--- src/rtl/mmio_uart_tx_if.sv ---
// mmio_uart_tx_if: load/store strobes, status read-back and serial outputs of the MMIO UART transmitter.
interface mmio_uart_tx_if;
    logic [31:0] address;
    logic [31:0] write_data;
    logic [31:0] read_data;
    logic        sb;
    logic        sh;
    logic        sw;
    logic        load_enb;
    logic        tx;
    logic        busy;

    modport slave (
        input  address, write_data, sb, sh, sw, load_enb,
        output read_data, tx, busy
    );

    modport master (
        output address, write_data, sb, sh, sw, load_enb,
        input  read_data, tx, busy
    );
endinterface

--- src/rtl/mmio_uart_tx.sv ---
// mmio_uart_tx: memory-mapped UART transmitter with TX FIFO and pollable STATUS register.
// Define UART_PARITY_EN to add an even-parity bit between the data bits and the stop bit.
module mmio_uart_tx #(
    parameter logic [31:0] BASE_ADDR    = 32'h0000_1000,
    parameter int          CLKS_PER_BIT = 16,
    parameter int          FIFO_DEPTH   = 8
) (
    input logic           clk,
    input logic           rst,
    mmio_uart_tx_if.slave bus
);
    localparam int AW = $clog2(FIFO_DEPTH);
    localparam int BW = $clog2(CLKS_PER_BIT);
    localparam logic [BW-1:0] BAUD_MAX = BW'(CLKS_PER_BIT - 1);
    localparam logic [AW:0]   CNT_FULL = (AW + 1)'(FIFO_DEPTH);

    typedef enum logic [2:0] {
        IDLE,
        START,
        DATA,
`ifdef UART_PARITY_EN
        PARITY,
`endif
        STOP
    } state_t;

    state_t        r_state, w_state_n;
    logic [BW-1:0] r_baud, w_baud_n;
    logic [2:0]    r_bit, w_bit_n;
    logic [7:0]    r_data;
    logic [7:0]    r_mem [FIFO_DEPTH];
    logic [AW-1:0] r_wp, r_rp;
    logic [AW:0]   r_count;
    logic          r_ovf;
    logic [29:0]   w_idx;
    logic [31:0]   w_status;
    logic          w_wr, w_push_req, w_push, w_pop, w_empty, w_full;
    logic          w_baud_end, w_ovf_set, w_ovf_clr, w_tx;
    logic          w_unused;

    // Word index relative to the window; out-of-window addresses wrap to large values.
    assign w_idx      = bus.address[31:2] - BASE_ADDR[31:2];
    assign w_wr       = bus.sb | bus.sh | bus.sw;
    assign w_push_req = w_wr && w_idx == 30'd0;
    assign w_ovf_clr  = w_wr && w_idx == 30'd2 && bus.write_data[0];
    assign w_empty    = r_count == '0;
    assign w_full     = r_count == CNT_FULL;
    assign w_push     = w_push_req && (!w_full || w_pop);
    assign w_ovf_set  = w_push_req && !w_push;
    assign w_baud_end = r_baud == BAUD_MAX;
    assign w_status   = {16'b0, 8'(r_count), 4'b0, r_ovf, w_empty, w_full, r_state != IDLE};
    assign w_unused   = ^{bus.write_data[31:8], bus.address[1:0]};

    assign bus.read_data = (bus.load_enb && w_idx == 30'd1) ? w_status : 32'b0;
    assign bus.busy      = r_state != IDLE || !w_empty;
    assign bus.tx        = w_tx;

    always_comb begin
        w_tx = 1'b1;
        if (r_state == START) w_tx = 1'b0;
        if (r_state == DATA) w_tx = r_data[r_bit];
`ifdef UART_PARITY_EN
        if (r_state == PARITY) w_tx = ^r_data;
`endif
    end

    always_comb begin
        w_state_n = r_state;
        w_baud_n  = w_baud_end ? '0 : r_baud + 1'b1;
        w_bit_n   = r_bit;
        w_pop     = 1'b0;
        case (r_state)
            IDLE: begin
                w_baud_n = '0;
                if (!w_empty) begin
                    w_pop     = 1'b1;
                    w_state_n = START;
                end
            end
            START: if (w_baud_end) w_state_n = DATA;
            DATA: if (w_baud_end) begin
                w_bit_n = r_bit + 1'b1;
`ifdef UART_PARITY_EN
                if (r_bit == 3'd7) w_state_n = PARITY;
`else
                if (r_bit == 3'd7) w_state_n = STOP;
`endif
            end
`ifdef UART_PARITY_EN
            PARITY: if (w_baud_end) w_state_n = STOP;
`endif
            // Back-to-back frames: reload straight into START without an idle cycle.
            STOP: if (w_baud_end) begin
                w_pop     = !w_empty;
                w_state_n = w_empty ? IDLE : START;
            end
            default: w_state_n = IDLE;
        endcase
    end

    always_ff @(posedge clk) begin
        if (rst) begin
            r_state <= IDLE;
            r_baud  <= '0;
            r_bit   <= '0;
            r_data  <= '0;
            r_wp    <= '0;
            r_rp    <= '0;
            r_count <= '0;
            r_ovf   <= 1'b0;
        end else begin
            r_state <= w_state_n;
            r_baud  <= w_baud_n;
            r_bit   <= w_bit_n;
            if (w_push) r_wp <= r_wp + 1'b1;
            if (w_pop) begin
                r_data <= r_mem[r_rp];
                r_rp   <= r_rp + 1'b1;
            end
            r_count <= r_count + (AW + 1)'(w_push) - (AW + 1)'(w_pop);
            r_ovf   <= w_ovf_set | (r_ovf & ~w_ovf_clr);
        end
    end

    always_ff @(posedge clk) begin
        if (!rst && w_push) r_mem[r_wp] <= bus.write_data[7:0];
    end
endmodule

--- src/flat_wrapper.sv ---
// flat-port wrapper written by rule: the top's interface ports become plain ports
module mmio_uart_tx_flat 
#(
    parameter logic [31:0] BASE_ADDR    = 32'h0000_1000,
    parameter int          CLKS_PER_BIT = 16,
    parameter int          FIFO_DEPTH   = 8
)
  (clk, rst, bus_address, bus_write_data, bus_sb, bus_sh, bus_sw, bus_load_enb, bus_read_data, bus_tx, bus_busy);
  mmio_uart_tx_if bus_i ();
  input logic clk;
  input logic rst;
  input wire logic [$bits(bus_i.address)-1:0] bus_address;
  input wire logic [$bits(bus_i.write_data)-1:0] bus_write_data;
  input wire logic [$bits(bus_i.sb)-1:0] bus_sb;
  input wire logic [$bits(bus_i.sh)-1:0] bus_sh;
  input wire logic [$bits(bus_i.sw)-1:0] bus_sw;
  input wire logic [$bits(bus_i.load_enb)-1:0] bus_load_enb;
  output wire logic [$bits(bus_i.read_data)-1:0] bus_read_data;
  output wire logic [$bits(bus_i.tx)-1:0] bus_tx;
  output wire logic [$bits(bus_i.busy)-1:0] bus_busy;
  assign bus_i.address = bus_address;
  assign bus_i.write_data = bus_write_data;
  assign bus_i.sb = bus_sb;
  assign bus_i.sh = bus_sh;
  assign bus_i.sw = bus_sw;
  assign bus_i.load_enb = bus_load_enb;
  assign bus_read_data = bus_i.read_data;
  assign bus_tx = bus_i.tx;
  assign bus_busy = bus_i.busy;
  mmio_uart_tx #(.BASE_ADDR(BASE_ADDR), .CLKS_PER_BIT(CLKS_PER_BIT), .FIFO_DEPTH(FIFO_DEPTH)) u_core (.clk(clk), .rst(rst), .bus(bus_i));
endmodule
--- config.mk ---
export PLATFORM = ihp-sg13g2
export DESIGN_NAME = mmio_uart_tx_flat
export DESIGN_NICKNAME = d
export VERILOG_FILES = /design/src/rtl/mmio_uart_tx_if.sv /design/src/rtl/mmio_uart_tx.sv /design/src/flat_wrapper.sv
export SDC_FILE = /design/constraint.sdc
export NUM_CORES = 1
export LEC_CHECK = 0
export BUFFER_PORTS_ARGS = -buffer_cell sg13g2_buf_1
export CAP_MARGIN = 20
export CORE_UTILIZATION = 50
export CTS_BUF_LIST = sg13g2_buf_16
export DETAILED_ROUTE_END_ITERATION = 10
export PLACE_DENSITY_LB_ADDON = 0.25
export SLEW_MARGIN = 30
export SYNTH_ARGS = -nofsm -noshare
export SYNTH_HDL_FRONTEND = slang
export SYNTH_SLANG_ARGS = --single-unit
--- constraint.sdc ---
create_clock -name clk -period 1.3 [get_ports clk]
set_input_delay 0.065 -clock clk [delete_from_list [all_inputs] [get_ports clk]]
set_output_delay 0.065 -clock clk [all_outputs]
set_load 0.02 [all_outputs]
==> results of run 1 <==
[sequential cells by signal, indices dropped and copies added (netlist names)]
name            cells
u_core.r_mem       64
u_core.r_data       8
u_core.r_baud       4
u_core.r_count      4
u_core.r_bit        3
u_core.r_rp         3
u_core.r_wp         3
u_core.r_state      2
u_core.r_ovf        1
[area by class of cell]
class / instances / area [sq um] / area share
sequential: 92 / 4510 / 0.406
clock inverter: 4 / 21.8 / 0.00196
multi-input combinational: 256 / 3670 / 0.331
tie: 116 / 842 / 0.0759
inverter: 5 / 27.2 / 0.00245
clock buffer: 17 / 771 / 0.0695
timing repair buffer: 123 / 1250 / 0.113
[layer usage]
layer,global-route usage,vias to the layer above
Metal1,-,1811
Metal2,0.193,1499
Metal3,0.116,25
Metal4,0,0
Metal5,0,-
[through the flow]
step           setup TNS (ps)  cells
6_report                -1040    613
3_5_place_dp            -9740    584
5_1_grt                 -7120    613
3_3_place_gp            -6780    584
4_1_cts                 -1220    611
2_1_floorplan           -2670    532
[layout by cell type (no fill, tap or decap), types with 3 or more instances in the layout]
cell       n
a21o_1     3
a21oi_1    3
a21oi_2    3
and2_1     6
and3_1     4
and4_1     3
buf_1     89
buf_16    18
buf_2     13
buf_4      3
buf_8     17
dfrbpq_1  91
inv_1      9
mux2_1    66
mux4_1    18
nand2_1   21
nand2b_1  12
nand3_1   15
nand4_1    7
nor2_1    24
nor2_2     9
nor3_1     9
nor3_2     3
nor4_1     4
nor4_2     6
o21ai_1   13
tiehi     92
tielo     24
xnor2_1    5
xor2_1    10
[power by group]
group | internal (mW) | switching [mW]
Combinational | 0.625 | 0.591
Sequential | 4.00 | 0.0479
Clock | 1.89 | 0.830
Total | 6.51 | 1.47
[what timing repair did]
action	CTS	global route
endpoints found under the setup margin	75	87
resized for setup	9	34
setup buffers	6	3
pin swaps	4	10
[path summary, 6_finish.rpt]
check / from / to / slack [ps]
min reg2reg: u_core.r_mem[3][2]$_DFFE_PP_ / u_core.r_mem[3][2]$_DFFE_PP_ / 310
min: rst / u_core.r_wp[0]$_SDFFE_PP0P_ / 70
max: u_core.r_baud[3]$_SDFF_PP0_ / u_core.r_mem[2][5]$_DFFE_PP_ / -60
max reg2reg: u_core.r_baud[3]$_SDFF_PP0_ / u_core.r_mem[2][5]$_DFFE_PP_ / -60
[worst max-delay path, stage by stage, from the launching register on]
cell and delay [ps]:
dfrbpq_1 180, and4_1 200, a21oi_2 90, a21oi_2 120
nand2_2 110, buf_2 100, nor3_2 140, buf_8 140
mux2_1 170
[kinds of logic (layout without fill, tap and decap cells)]
| family | after synthesis | after routing |
|---|---|---|
| flip-flops | 92 | 92 |
| AND/OR/NAND/NOR | 131 | 131 |
| other | 2 | 116 |
| AO/OA/AOI/OAI | 26 | 26 |
| multiplexers | 84 | 84 |
| XOR/XNOR | 15 | 15 |
| buffers and inverters | 68 | 149 |
==> metrics.cfg, run 1 <==
[timing]
whs_ps=72.4
worst_pin_slew_ps=218
hold_violations=0
drv_fanout=1
period_minus_slack_ps=1360
worst_slack_ps=-59.8
max_slew_margin=0.913
maxSlewViolCount=0
rsz0062_at_grt=true
finalSetupViolations=32
period_share=1.05
fmaxAchievable_ghz=0.735
clock_skew_ps=13.9

[critical_path]
crit_type=reg -> reg
required_ps=1390
cp.arrival_ps=1450
crit_fanout=5
endpoint_kind=flop
rr_worst_depth=8
start_kind=flop

[worst_hold_path]
min_path_type=in -> reg
hold_depth=2

[routing]
highest_layer=Metal4
vias=3335
wl_per_cell_um=24.6
dr.pass1.iters=4
routed_wl_mm=15.1
drc=0
wl_metal2_mm=8.64
metal4_length_um=141
via_per_inst=5.44
ant_nets=0
wl_metal3_mm=6.30
dr.first_iter.drc_count=146

[synthesis]
netlist-cell-type-count=35
synth_area_leaders=dfrbpq_1 (52%), mux2_1 (14%), mux4_1 (7.9%), buf_1 (4.1%), nor2_1 (2.7%)
ys_top_cells_by_count=dfrbpq_1 (92), mux2_1 (66), buf_1 (49)
synthSimpleGateAreaFrac=0.141
synth.top_cell.area_share=0.517
ys.flop_type=dfrbpq_1
yosysSeqAreaShare=0.517
yosysWarnings=1
syn_area_per_cell_sq_um=20.8
synth_area_sq_um=8710
syn_inst=418
synth_comb_area_leader=multiplexers
synth_compound_gate_area_share=0.0306
synth_top_cell_by_area=dfrbpq_1
synthMuxAreaShare=0.216
ys_ff_latch=92
synth_most_common_cell=dfrbpq_1
synth_xor_area_frac=0.0250

[cts]
h-tree-depth=4
cts-buffers-inserted=17
cts-root-buf=buf_16
path_clk_slew_ps=20
holdBufCountCts=0
clock-sinks=92
clock_path_buffers=2
cts_tree=done
clkLatencyLatePin_ps=210

[pwr]
p_per_area_nw_per_um2=720
power_mw=7.98
vdd_ir_drop_max_v=0.0412
p_leak_nw=437

[grt]
gr-total-overflow=0
antenna_found_initial=0
grt_pass1_wl_mm=23.8
grt_pass1_vias=3618
track_usage=0.0750
grt_max_degree=17

[final_layout]
layout-drive-gt1-share=0.124
fillerInstances=787
layout.nets=681
antenna_cells=0
final_core_util=0.656
area_growth_pct=27.4
finalInstanceArea_sq_um=11100

[floorplan]
core_sq_um=16900
die_y_um=167
row_count=34
die_w_um=167
ios=104
dieArea_sq_um=27900
start_util=0.515
tap-cell-count=0

[flow_run]
drv_cap=0

[place]
placed_cell_area_sq_um=9990
portBuffers=53
place_congestion=0.562
dp_hpwl_mm=11.4
pre_cts_ws_ps=-179

[run_status]
status=finished, violations left
violations=fanout limit, setup timing

Note: power is estimated with default switching activity, not from simulation.
==> inputs of run 2 (changes only) <==
ABC_AREA = 1   (was not set)
==> run 2 against run 1 <==
  * The flow still finishes with violations (fanout limit, setup timing)
  * Synthesized cell count grew 41%
  * Setup slack lost 130 ps
  * Sequential share of layout area decreased by 1.2 points
  * Register-to-register slack got worse by 130 ps
  * Combinational power increased by 18%
  * Critical path depth grew 6
  * Fmax down 8.4%
==> metrics.cfg, run 2 <==
[pwr]
vdd_ir_drop_max_v=0.0168
switching_share=0.215
p_comb_frac=0.173
p_per_area_nw_per_um2=728
power_mw=8.33
p_sw_mw=1.79
internal_power_mw=6.54
pwr-share-seq=0.498
p_leak_nw=413
clockPowerShare=0.330

[grt]
track_usage=0.0841
grt_pass1_wl_mm=27.4
grt_pass1_vias=4364
gr-total-overflow=0
grt_max_degree=17
antenna_found_initial=0

[cts]
cts-root-buf=buf_16
cts-buffers-inserted=17
path_clk_slew_ps=20
h-tree-depth=4
clock_path_buffers=2
holdBufCountCts=0
clkLatencyLatePin_ps=220
clock-sinks=92
cts_tree=done

[critical_path]
path_common_cell=nand2_2
start_kind=flop
crit_end=u_core.r_mem[1][5]$_DFFE_PP_
r2r_slack_ps=-180
worstReg2RegStart=u_core.r_baud[0]$_SDFF_PP0_
cp.arrival_ps=1560
endpoint_kind=flop
required_ps=1370
startpoint=u_core.r_baud[0]$_SDFF_PP0_
critical-path-slowest-cell=dfrbpq_2
crit_path_max_incr_delay_ps=190
crit_fanout=8
cp_cell_sequence=nand2_2, nor2b_2, nand2_2, nand2b_2, nand2_2, nand3_1, nand3_1, buf_4, nor2_2, buf_1, nand4_1, buf_4, buf_8, o21ai_1
crit_type=reg -> reg
rr_worst_depth=14
r2r_end=u_core.r_mem[1][5]$_DFFE_PP_

[synthesis]
ys.flop_type=dfrbpq_1
synth_top_cell_by_area=dfrbpq_1
synth_compound_gate_area_share=0.126
yosysSeqAreaShare=0.513
synth_comb_area_leader=simple AND/OR/NAND/NOR gates
syn_inst=591
synthSimpleGateAreaFrac=0.269
synth_most_common_cell=nand2_1
yosysWarnings=1
synth_area_sq_um=8790
synth.top_cell.area_share=0.513
ys_top_cells_by_count=nand2_1 (102), dfrbpq_1 (92), o21ai_1 (83)
synthMuxAreaShare=0
syn_area_per_cell_sq_um=14.9
ys_ff_latch=92
netlist-cell-type-count=32
synth_area_leaders=dfrbpq_1 (51%), o21ai_1 (8.6%), nand2_1 (8.4%), nand3_1 (4.5%), a21oi_1 (3.5%)
synth_xor_area_frac=0.00660

[final_layout]
layout-drive-gt1-share=0.122
fillerInstances=843
area_growth_pct=30.1
largest_register_ffs=64
top_register=u_core.r_mem
layout_commonest_cell=buf_1
final_core_util=0.674
reg_top3=u_core.r_mem x64, u_core.r_data x8
antenna_cells=0
layout.nets=886
final_cell_mix=buf_1 (107), tiehi (92), nand2_1 (91), dfrbpq_1 (90), o21ai_1 (83)

[timing]
max_slew_margin=0.910
period_share=1.14
clock_skew_ps=5.26
fmaxAchievable_ghz=0.673
whs_ps=129
worst_pin_slew_ps=226
drv_fanout=1
maxSlewViolCount=0
rsz0062_at_grt=true
hold_violations=0
finalSetupViolations=66
period_minus_slack_ps=1480
worst_slack_ps=-185

[routing]
metal4_length_um=623
ant_nets=0
routed_wl_mm=17.3
drc=0
vias=4437
wl_per_cell_um=21.2
wl_metal3_mm=6.56
dr.first_iter.drc_count=317
dr.pass1.iters=4
wl_metal2_mm=10.1
via_per_inst=5.42

[floorplan]
row_count=34
tap-cell-count=0
ios=104
die_y_um=168
die_w_um=168
core_sq_um=17000
dieArea_sq_um=28100
start_util=0.518

[run_status]
violations=fanout limit, setup timing
status=finished, violations left

[place]
pre_cts_ws_ps=-166
place_congestion=0.459
portBuffers=53
dp_hpwl_mm=13.3

[worst_hold_path]
min_path_type=in -> reg

[flow_run]
drv_cap=0

-- run 2: area by class of cell --
class | count | area (sq um) | share of cell area
clock inverter | 4 | 21.8 | 0.00190
clock buffer | 17 | 771 | 0.0674
multi-input combinational | 403 | 3590 | 0.314
inverter | 44 | 247 | 0.0216
timing repair buffer | 142 | 1450 | 0.127
sequential | 92 | 4510 | 0.394
tie | 116 | 842 | 0.0736
-- run 2: layer usage --
metal	GRT usage	up-vias	part of all wire
Metal5	0	-	0
Metal1	-	2321	-
Metal3	0.118	124	0.38
Metal2	0.231	1992	0.59
Metal4	0.00163	0	0.036
-- run 2: metrics by stage --
step | area, sq um | TNS (ps) | instances
6_report | 11400 | -7240 | 818
5_1_grt | 11400 | -15790 | 818
4_1_cts | 11300 | -5700 | 817
3_5_place_dp | 10200 | -5910 | 784
3_3_place_gp | 10200 | -3810 | 784
2_1_floorplan | 9620 | -186 | 705
-- run 2: critical path: cells and delay by family (launching register included) --
family          cells  cell delay (ps)
compound gates      1              100
buf+inv             4              410
simple gates        9              650
flops               1              190
-- run 2: timing repair --
| item | 4_1_cts | 5_1_grt |
|---|---|---|
| setup buffers | 12 | 4 |
| hold endpoints to repair | 0 | 0 |
| endpoints found under the setup margin | 72 | 83 |
| pin swaps | 2 | 6 |
| resized for setup | 26 | 25 |
| cloned | 0 | 0 |
-- run 2: worst min path at each step --
stage	startpoint	end	slack (ps)	cells after the start
final	rst	u_core.r_count[2]$_SDFF_PP0_	130	2
after CTS	rst	u_core.r_ovf$_SDFF_PP0_	110	2
after floorplan	u_core.r_baud[0]$_SDFF_PP0_	u_core.r_baud[0]$_SDFF_PP0_	250	1
after global routing	rst	u_core.r_count[2]$_SDFF_PP0_	140	2
after global placement	u_core.r_mem[1][4]$_DFFE_PP_	u_core.r_mem[1][4]$_DFFE_PP_	270	2
after detailed placement	u_core.r_mem[3][2]$_DFFE_PP_	u_core.r_mem[3][2]$_DFFE_PP_	280	2
-- run 2: kinds of logic (layout without fill, tap and decap cells) --
kind of cell,count (synthesis),count (layout)
xor+xnor,4,4
compound gates,121,121
buf+inv,94,207
other cells,2,116
simple gates,278,278
flops,92,92
-- run 2: power by group through the flow --
| stage | Sequential (mW) | Combinational (mW) | Clock, mW |
|---|---|---|---|
| floorplan | 4.15 | 0.935 | 0 |
| global placement | 4.17 | 1.30 | 0 |
| detailed placement | 4.17 | 1.34 | 0 |
| CTS | 4.14 | 1.37 | 2.78 |
| global route | 4.15 | 1.61 | 2.88 |
| finish | 4.14 | 1.44 | 2.75 |
==> inputs of run 3 (changes only) <==
ABC_CLOCK_PERIOD_IN_PS = 1500   (was not set)
CORE_UTILIZATION = 55   (was 50)
CTS_BUF_LIST = not set   (was sg13g2_buf_16)
clock period = 1.5 ns   (was 1.3 ns; I/O delays follow)
==> run 3 against run 2 <==
  * The run ends with fanout limit unresolved
  * Cell count shrank 2.8%
  * Flip-flop and latch count unchanged
  * Combinational power is 23% lower
  * Fmax rose by 3.6%
  * Via count down 7.5%
  * Clock skew is 4.3 ps higher
  * Core utilization increased by 0.55 points
  * Register-to-register slack better by 250 ps
  * Count of clock-buffer cells in the layout unchanged
  * Critical endpoint is now u_core.r_mem[4][7]$_DFFE_PP_
  * Largest cell class unchanged
  * Largest power group unchanged
==> metrics.cfg, run 3 (same netlist as run 2, synthesis figures left out) <==
[final_layout]
reg_top3=u_core.r_mem x64, u_core.r_data x8
antenna_cells=0
layout.nets=863
final_cell_mix=nand2_1 (97), buf_1 (93), tiehi (92), dfrbpq_1 (89), o21ai_1 (83)
layout-drive-gt1-share=0.0994
layout_commonest_cell=nand2_1
final_cells=795
largest_register_ffs=64
area_growth_pct=21.3
top_register=u_core.r_mem

[floorplan]
row_count=33
dieArea_sq_um=26100
tap-cell-count=0
die_w_um=161
core_sq_um=15700
ios=104
die_y_um=161
start_util=0.560

[pwr]
clockPowerShare=0.229
p_per_area_nw_per_um2=572
switching_share=0.222
p_sw_mw=1.35
p_leak_nw=359
vdd_ir_drop_max_v=0.0261
pwr-share-seq=0.589
internal_power_mw=4.75
p_comb_frac=0.182

[grt]
gr-total-overflow=0
grt_pass1_vias=4040
grt_pass1_wl_mm=24.7
track_usage=0.0804
antenna_found_initial=0
grt_max_degree=17

[run_status]
status=finished, violations left
violations=fanout limit

[timing]
fmaxAchievable_ghz=0.698
period_minus_slack_ps=1430
hold_violations=0
worst_slack_ps=67.2
period_share=0.955
rsz0062_at_grt=true
clock_skew_ps=9.59
drv_fanout=1
finalSetupViolations=0
max_slew_margin=0.913
worst_pin_slew_ps=218
maxSlewViolCount=0
whs_ps=16.9

[routing]
routed_wl_mm=15.5
vias=4104
drc=0
via_per_inst=5.16
dr.first_iter.drc_count=201
dr.pass1.iters=4
ant_nets=0
wl_per_cell_um=19.5

[cts]
path_clk_slew_ps=40
cts-buffers-inserted=17
cts_tree=done
clkLatencyLatePin_ps=330
cts-root-buf=buf_4
clock-sinks=92
clock_path_buffers=2
holdBufCountCts=0
h-tree-depth=4

[critical_path]
rr_worst_depth=13
required_ps=1690
critical-path-slowest-cell=dfrbpq_2
cp.arrival_ps=1630
worstReg2RegStart=u_core.r_baud[0]$_SDFF_PP0_
start_kind=flop
cp_top_family=simple AND/OR/NAND/NOR gates
r2r_slack_ps=70
endpoint_kind=flop
crit_type=reg -> reg
crit_path_max_incr_delay_ps=190
cp_cell_sequence=nand2_2, nor2b_2, nand2_2, nand2b_2, nand2_2, nand3_1, nand3_1, buf_4, nor3_2, nand3_1, buf_4, buf_8, o21ai_1
r2r_end=u_core.r_mem[4][7]$_DFFE_PP_
worst-path-buf-inv=3
crit_fanout=8
crit_cells=13

[worst_hold_path]
min_path_type=in -> reg
hold_depth=2
hp-start=rst
min_delay_worst_endpoint=u_core.r_ovf$_SDFF_PP0_

[place]
portBuffers=53
pre_cts_ws_ps=-9.21
dp.cells=751
dp_hpwl_mm=12.3
place_congestion=0.453

[flow_run]
drv_cap=0

run 3: cell types whose count changed in the layout (fill, tap and decap cells not counted), moves of 2 or more:
cell     before  now
nand2_2      23   17
buf_8        19   23
nor2b_2       4    2
buf_1       107   93
inv_2         4    1
buf_16       18    1
nand2_1      91   97
buf_2         7    9
inv_1        44   47
buf_4         8   10
nor2b_1       6    8
run 3: through the flow:
stage,TNS [ps],utilization,total power [mW],cell area [sq um]
2_1_floorplan,0,-,4.41,9620
5_1_grt,-2880,0.680,6.39,10700
3_3_place_gp,0,0.630,4.68,9890
3_5_place_dp,-9.21,0.630,4.72,9890
4_1_cts,0,0.658,6.13,10300
6_report,0,0.680,6.10,10700
run 3: power by group through the flow:
stage / Combinational [mW] / Clock (mW) / Sequential, mW
global route: 1.26 / 1.53 / 3.60
global placement: 1.06 / 0 / 3.62
detailed placement: 1.10 / 0 / 3.63
finish: 1.11 / 1.40 / 3.59
floorplan: 0.811 / 0 / 3.60
CTS: 1.10 / 1.43 / 3.59
run 3: routing by layer:
metal,wire [um],up-vias,global-route usage
Metal1,-,2275,-
Metal5,0,-,0
Metal2,9310,1759,0.216
Metal4,405,0,0.00174
Metal3,5820,70,0.116
run 3: area by class of cell:
class / instances / area (sq um)
fillers: 809 / 5030
clock buffers: 17 / 392
tie cells: 116 / 842
clock inverters: 4 / 21.8
multi-input cells: 403 / 3550
flip-flops and latches: 92 / 4510
repair buffers: 119 / 1100
inverters: 44 / 241
run 3: repair_timing:
action	4_1_cts	5_1_grt
setup endpoints to repair	28	66
resized for setup	1	33
endpoints found under the hold margin	0	0
setup buffers	1	22
pin swaps	0	6
run 3: worst max-delay path by stage:
stage | slack, ps | end | start
floorplan | 170 | u_core.r_mem[4][0]$_DFFE_PP_ | u_core.r_baud[0]$_SDFF_PP0_
global placement | 70 | u_core.r_mem[7][1]$_DFFE_PP_ | bus_address[12]
detailed placement | -9 | u_core.r_mem[7][7]$_DFFE_PP_ | u_core.r_baud[0]$_SDFF_PP0_
CTS | 4 | u_core.r_mem[7][7]$_DFFE_PP_ | u_core.r_baud[0]$_SDFF_PP0_
global route | -100 | u_core.r_mem[4][3]$_DFFE_PP_ | u_core.r_baud[0]$_SDFF_PP0_
finish | 70 | u_core.r_mem[4][7]$_DFFE_PP_ | u_core.r_baud[0]$_SDFF_PP0_
